**src/rtl/rbi_ring_initiator.sv**
```systemverilog
// Ringbus initiator node: injects client requests into empty slots,
// captures own responses, retires timed-out tags, forwards all else.
module rbi_ring_initiator #(
  parameter int MAX_OUT      = 4,
  parameter int RESP_TIMEOUT = 4095
) (
  input  logic         clock,
  input  logic         reset,
  input  logic [15:0]  memSeqIn,
  input  logic [15:0]  memOpmIn,
  input  logic [47:0]  memAddrIn,
  input  logic [127:0] memDataIn,
  output logic [15:0]  memSeqOut,
  output logic [15:0]  memOpmOut,
  output logic [47:0]  memAddrOut,
  output logic [127:0] memDataOut,
  input  logic [7:0]   unitNodeId,
  input  logic         reqValid,
  output logic         reqReady,
  input  logic [15:0]  reqOpm,
  input  logic [47:0]  reqAddr,
  input  logic [127:0] reqData,
  output logic         rspValid,
  input  logic         rspReady,
  output logic [15:0]  rspOpm,
  output logic [47:0]  rspAddr,
  output logic [127:0] rspData,
  output logic         rspErr,
  output logic [3:0]   outCount
);
  localparam int IW = 3;
  localparam logic [11:0] RT = 12'(RESP_TIMEOUT);

  logic [15:0]  so_q, so_d, oo_q, oo_d;
  logic [47:0]  ao_q, ao_d;
  logic [127:0] do_q, do_d;
  logic         hv_q, hv_d;
  logic [15:0]  hopm_q, hopm_d;
  logic [47:0]  haddr_q, haddr_d;
  logic [127:0] hdata_q, hdata_d;
  logic [7:0]   ctr_q, ctr_d;
  logic         tv_q [MAX_OUT];
  logic         tv_d [MAX_OUT];
  logic [7:0]   tseq_q [MAX_OUT];
  logic [7:0]   tseq_d [MAX_OUT];
  logic [11:0]  ttmr_q [MAX_OUT];
  logic [11:0]  ttmr_d [MAX_OUT];
  logic [15:0]  topm_q [MAX_OUT];
  logic [15:0]  topm_d [MAX_OUT];
  logic [47:0]  taddr_q [MAX_OUT];
  logic [47:0]  taddr_d [MAX_OUT];
  logic         rv_q, rv_d, rerr_q, rerr_d;
  logic [15:0]  ropm_q, ropm_d;
  logic [47:0]  raddr_q, raddr_d;
  logic [127:0] rdata_q, rdata_d;

  logic          hit, cap, to_hit, ret, free_ok, conflict, inj, buf_free;
  logic [IW-1:0] hit_idx, to_idx, free_idx;
  logic [3:0]    cnt;

  // Count of live tags
  always_comb begin
    cnt = '0;
    for (int i = 0; i < MAX_OUT; i++) cnt = cnt + 4'(tv_q[i]);
  end

  // Slot decision: capture, else inject, else forward; plus timeouts
  always_comb begin
    so_d = memSeqIn; oo_d = memOpmIn;
    ao_d = memAddrIn; do_d = memDataIn;
    hv_d = hv_q; hopm_d = hopm_q;
    haddr_d = haddr_q; hdata_d = hdata_q;
    ctr_d = ctr_q;
    tv_d = tv_q; tseq_d = tseq_q; ttmr_d = ttmr_q;
    topm_d = topm_q; taddr_d = taddr_q;
    rv_d = rv_q; rerr_d = rerr_q; ropm_d = ropm_q;
    raddr_d = raddr_q; rdata_d = rdata_q;
    hit = 1'b0; hit_idx = '0;
    to_hit = 1'b0; to_idx = '0;
    free_ok = 1'b0; free_idx = '0;
    conflict = 1'b0;

    buf_free = !rv_q || rspReady;
    for (int i = 0; i < MAX_OUT; i++)
      if (!hit && tv_q[i] && tseq_q[i] == memSeqIn[7:0]) begin
        hit = 1'b1; hit_idx = IW'(i);
      end
    cap = memOpmIn[7:6] == 2'b01 && memSeqIn[15:8] == unitNodeId
          && hit && buf_free;

    for (int i = 0; i < MAX_OUT; i++) begin
      if (!to_hit && tv_q[i] && ttmr_q[i] == RT) begin
        to_hit = 1'b1; to_idx = IW'(i);
      end
      if (!free_ok && (!tv_q[i] || (cap && hit_idx == IW'(i)))) begin
        free_ok = 1'b1; free_idx = IW'(i);
      end
      if (tv_q[i] && !(cap && hit_idx == IW'(i)) && tseq_q[i] == ctr_q)
        conflict = 1'b1;
      if (tv_q[i] && ttmr_q[i] != RT) ttmr_d[i] = ttmr_q[i] + 12'd1;
    end
    ret = to_hit && buf_free && !cap;
    inj = (memOpmIn[7:0] == 8'h00 || cap) && hv_q && free_ok && !conflict;

    if (rv_q && rspReady) rv_d = 1'b0;
    if (ret) begin
      tv_d[to_idx] = 1'b0;
      rv_d = 1'b1; rerr_d = 1'b1;
      ropm_d = topm_q[to_idx]; raddr_d = taddr_q[to_idx];
      rdata_d = '0;
    end
    if (cap) begin
      tv_d[hit_idx] = 1'b0;
      rv_d = 1'b1; rerr_d = 1'b0;
      ropm_d = memOpmIn; raddr_d = memAddrIn; rdata_d = memDataIn;
      so_d = '0; oo_d = '0; ao_d = '0; do_d = '0;
    end
    if (inj) begin
      so_d = {unitNodeId, ctr_q}; oo_d = hopm_q;
      ao_d = haddr_q; do_d = hdata_q;
      tv_d[free_idx] = 1'b1; tseq_d[free_idx] = ctr_q;
      ttmr_d[free_idx] = '0; topm_d[free_idx] = hopm_q;
      taddr_d[free_idx] = haddr_q;
      ctr_d = (ctr_q == 8'hFF) ? 8'h01 : ctr_q + 8'h01;
      hv_d = 1'b0;
    end
    if (reqValid && !hv_q) begin
      hv_d = 1'b1; hopm_d = reqOpm;
      haddr_d = reqAddr; hdata_d = reqData;
    end
  end

  // State registers
  always_ff @(posedge clock or negedge reset) begin
    if (!reset) begin
      so_q <= '0; oo_q <= '0; ao_q <= '0; do_q <= '0;
      hv_q <= 1'b0; hopm_q <= '0; haddr_q <= '0; hdata_q <= '0;
      ctr_q <= 8'h01;
      for (int i = 0; i < MAX_OUT; i++) begin
        tv_q[i] <= 1'b0; tseq_q[i] <= '0; ttmr_q[i] <= '0;
        topm_q[i] <= '0; taddr_q[i] <= '0;
      end
      rv_q <= 1'b0; rerr_q <= 1'b0; ropm_q <= '0;
      raddr_q <= '0; rdata_q <= '0;
    end else begin
      so_q <= so_d; oo_q <= oo_d; ao_q <= ao_d; do_q <= do_d;
      hv_q <= hv_d; hopm_q <= hopm_d;
      haddr_q <= haddr_d; hdata_q <= hdata_d;
      ctr_q <= ctr_d;
      tv_q <= tv_d; tseq_q <= tseq_d; ttmr_q <= ttmr_d;
      topm_q <= topm_d; taddr_q <= taddr_d;
      rv_q <= rv_d; rerr_q <= rerr_d; ropm_q <= ropm_d;
      raddr_q <= raddr_d; rdata_q <= rdata_d;
    end
  end

  assign memSeqOut  = so_q;
  assign memOpmOut  = oo_q;
  assign memAddrOut = ao_q;
  assign memDataOut = do_q;
  assign reqReady   = !hv_q;
  assign rspValid   = rv_q;
  assign rspOpm     = ropm_q;
  assign rspAddr    = raddr_q;
  assign rspData    = rdata_q;
  assign rspErr     = rerr_q;
  assign outCount   = cnt;
endmodule

```
**config.mk**
```make
export PLATFORM = asap7
export DESIGN_NAME = rbi_ring_initiator
export DESIGN_NICKNAME = d
export VERILOG_FILES = /design/src/rtl/rbi_ring_initiator.sv
export SDC_FILE = /design/constraint.sdc
export NUM_CORES = 2
export LEC_CHECK = 0
export BUFFER_PORTS_ARGS = -buffer_cell BUFx2_ASAP7_75t_R
export CORE_UTILIZATION = 40
export CORNER = WC
export DETAILED_ROUTE_END_ITERATION = 12
export PLACE_DENSITY_LB_ADDON = 0.1
export REMOVE_ABC_BUFFERS = 1
export SYNTH_ARGS = -nofsm -noshare
export SYNTH_HDL_FRONTEND = slang
export SYNTH_SLANG_ARGS = --single-unit
```
**constraint.sdc**
```tcl
# times in ps, capacitances in fF
create_clock -name clock -period 850 [get_ports clock]
set_clock_uncertainty 15 [all_clocks]
set_input_delay 42.5 -clock clock [delete_from_list [all_inputs] [get_ports clock]]
set_output_delay 42.5 -clock clock [all_outputs]
set_load 5 [all_outputs]
```
==> impl_metrics.yaml <==
status:
  run_status: "finished clean"
sta:
  finalCritPeriodShare_pct: 97.0
  setup_ws_ps: 25.2
  setup_viol: 0
  maxSlewViolCount: 0
  period_needed_ps: 825
  max-slew-margin-rel_pct: 16.3
  max_slew.worst_pin.slew_ps: 268
  fmax_ghz: 1.21
  rsz0062_at_grt: "no"
  timing_hold_violations_final: 0
yosys:
  synth_top_area_share_pct: 54.9
  synth-simple-area-share_pct: 9.16
  synth_cell_type_count: 39
  syn_inst: 4045
  avgSynthCellArea_um2: 0.161
  synthAdderAreaFrac_pct: 0.0313
  syn_area_um2: 651
  yosys.area.top_type: "DFFASRHQNx1"
  synth-compound-area-share_pct: 25.9
  synthFlopType: "DFFASRHQNx1"
  yosys_warnings: 1
  synthArstFlopShare_pct: 100
  ys_seq_area_share_pct: 54.9
  synth_xor_area_share_pct: 2.39
  synth.area.top_cells: "DFFASRHQNx1, AO21x1, AOI21x1"
  synth_comb_area_leader: "compound AO/OA/AOI/OAI gates"
  synth-seq-cells: 943
worst_setup_path:
  cp_max_fo: 15
  critical_path_class: "flop to flop"
  cp_slowest_cell: "DFFASRHQNx1"
  critical-path-max-stage-delay_ps: 103
  cp-end-kind: "flop"
  worstSetupStartpointType: "flop"
  critPathBufInv: 4
  worstPathArrival_ps: 933
  worstPathRequired_ps: 958
  cp_common_cell: "OR4x1"
  path_cells: "XNOR2x2 > OR4x1 > OR3x1 > OR4x1 > AND3x2 > OR3x1 > OR4x1 > BUFx6f > BUFx3 > OAI22x1 > BUFx2 > BUFx2"
  critPathTopFamily: "simple AND/OR/NAND/NOR gates"
detailed_routing:
  vias: 57100
  routed_wl_mm: 20.6
  drtPass1Iterations: 5
  drc: 0
  wire_per_inst_um: 2.53
  wl_m3_mm: 10.0
  drt-initial-drc-count: 1125
  final_antenna_net_count: 0
  dr.max_layer_used: "M7"
  wl_m2_mm: 7.41
  via_per_inst: 7.02
  wl_m4_mm: 2.59
layout:
  layout_common_cells: "BUFx2, DFFASRHQNx1, TIEHIx1"
  finalNetCount: 8131
  layout-drive-gt1-share_pct: 46.4
  utilization_pct: 57.0
  final_common_cell: "BUFx2"
  antennaDiodeCount: 0
  area_delta_synth_final_pct: 41.8
  final_cells: 8137
power_and_ir_drop:
  peakVddDrop_mv: 1.84
  p_switching_w: 0.000847
  power.share.clock_pct: 30.1
  p_comb_share_pct: 25.4
  intPower_w: 0.00184
  power.density_mw_per_mm2: 2920
  seqPwrFrac_pct: 44.4
  finalPower_w: 0.00269
  swShare_pct: 31.5
  p_leak_nw: 9910
global_route:
  grt_start_max_net_pins: 81
  grt_overflow: 0
  grt_pass1_vias: 46800
  grt_pass1_wl_mm: 28.5
  grt_usage_pct: 12.6
die:
  dieArea_mm2: 0.00179
  die_h_um: 42.3
  coreArea_mm2: 0.00162
  start_util_pct: 40.2
  rows: 149
  fp.dieW_um: 42.3
  num_io_pins: 819
clock_tree:
  cts_setup_buffers: 0
  htree_levels: 2
  cts_tree: "built"
  root_buffer: "BUFx8"
  cts_buffers: 56
  clk_pin_slew_ps: 30
  cts_sinks: 943
  clkLatencyLatePin_ps: 159
  clockBufferDepth: 3
placement:
  place_ws_ps: 67.1
  dp.cells: 5958
  dpl.hpwl_mm: 12.9
  place_congestion: 0.575
  io_buffer_count: 817
run:
  cap_violations: 0
hold_path:
  hold_path.class: "input port to flop"
## path summary, 6_finish.rpt
kind / from / endpoint / slack (ps) / cells after the start
min: memAddrIn[16] / rspAddr[16]$_DFFE_PN0P_ / 8 / 6
min reg2reg: hdata_q[28]$_DFFE_PN0P_ / memDataOut[28]$_DFF_PN0_ / 57 / 1
max reg2reg: tseq_q[19]$_DFFE_PN0P_ / memSeqOut[9]$_DFF_PN0_ / 25 / 12
min in group asynchronous: reset / memDataOut[113]$_DFF_PN0_ / 21 / 5
max in group asynchronous: reset / taddr_q[17]$_DFFE_PN0P_ / 529 / 7
max: tseq_q[19]$_DFFE_PN0P_ / memSeqOut[9]$_DFF_PN0_ / 25 / 12
## synthesized netlist by cell type (9+ instances only)
master,n
BUFx2,307
INVx1,428
OR5x1,11
XOR2x2,45
OR2x2,11
OA21x2,294
BUFx3,54
XNOR2x2,51
AND2x2,28
AND3x1,29
OAI21x1,51
NAND2x1,280
NOR3x1,9
AO21x1,519
OR3x1,44
NOR2x1,204
OR4x1,26
AO22x1,191
DFFASRHQNx1,943
BUFx6f,11
OAI22x1,199
AOI21x1,263
## worst reg2reg max path, delay by kind of cell (launching register included)
kind / cells / stage delay [ps]
compound gates: 1 / 44
xor+xnor: 1 / 65
buf+inv: 4 / 176
flops: 1 / 103
simple gates: 6 / 387
## state kept, by name (all words and copies together), names as in the netlist, 32 cells and up
register,cells
memDataOut,128
topm_q,64
hdata_q,128
memAddrOut,48
rspData,128
taddr_q,192
ttmr_q,48
haddr_q,48
tseq_q,32
rspAddr,48
## layout make-up
cell class	instances	area, um2
fill	7998	698
sequential	943	357
multi-input combinational	2292	244
timing repair buffer	3053	227
tie	944	41.3
clock buffer	87	22.1
inverter	428	18.7
tap	373	10.9
clock inverter	17	1.76
## metrics by stage
stage,hold WS [ps],setup TNS (ps),cell area (um2)
floorplan,-15.3,-878414,662
global placement,62.8,0,748
detailed placement,63.1,0,748
CTS,-105,0,860
global route,-1.43,0,923
finish,8.12,0,923
## cell families after synthesis
family          count (synthesis)
compound gates               1536
flops                         943
buf+inv                       808
simple gates                  658
xor+xnor                       97
other cells                     2
fa+ha+maj                       1
## power groups by stage
stage | registers (W) | clock network [W] | logic (W)
global placement | 0.00121 | 0 | 0.000449
CTS | 0.00120 | 0.000819 | 0.000621
global route | 0.00121 | 0.000849 | 0.000717
finish | 0.00120 | 0.000811 | 0.000685
floorplan | 0.00118 | 0 | 0.000381
detailed placement | 0.00121 | 0 | 0.000453
## timing repair
item / in CTS / in global routing
endpoints found under the hold margin: 811 / 476
hold buffers: 1214 / 861
setup endpoints to repair: 0 / 0
## metal layers
metal / vias up / global-route usage [%]
M7: - / 0
M6: 2 / 0
M5: 6 / 2.26
M4: 595 / 4.11
M3: 4480 / 24.9
M2: 32100 / 30.7
M1: 19900 / -
Power figures use the tool's default switching activity.
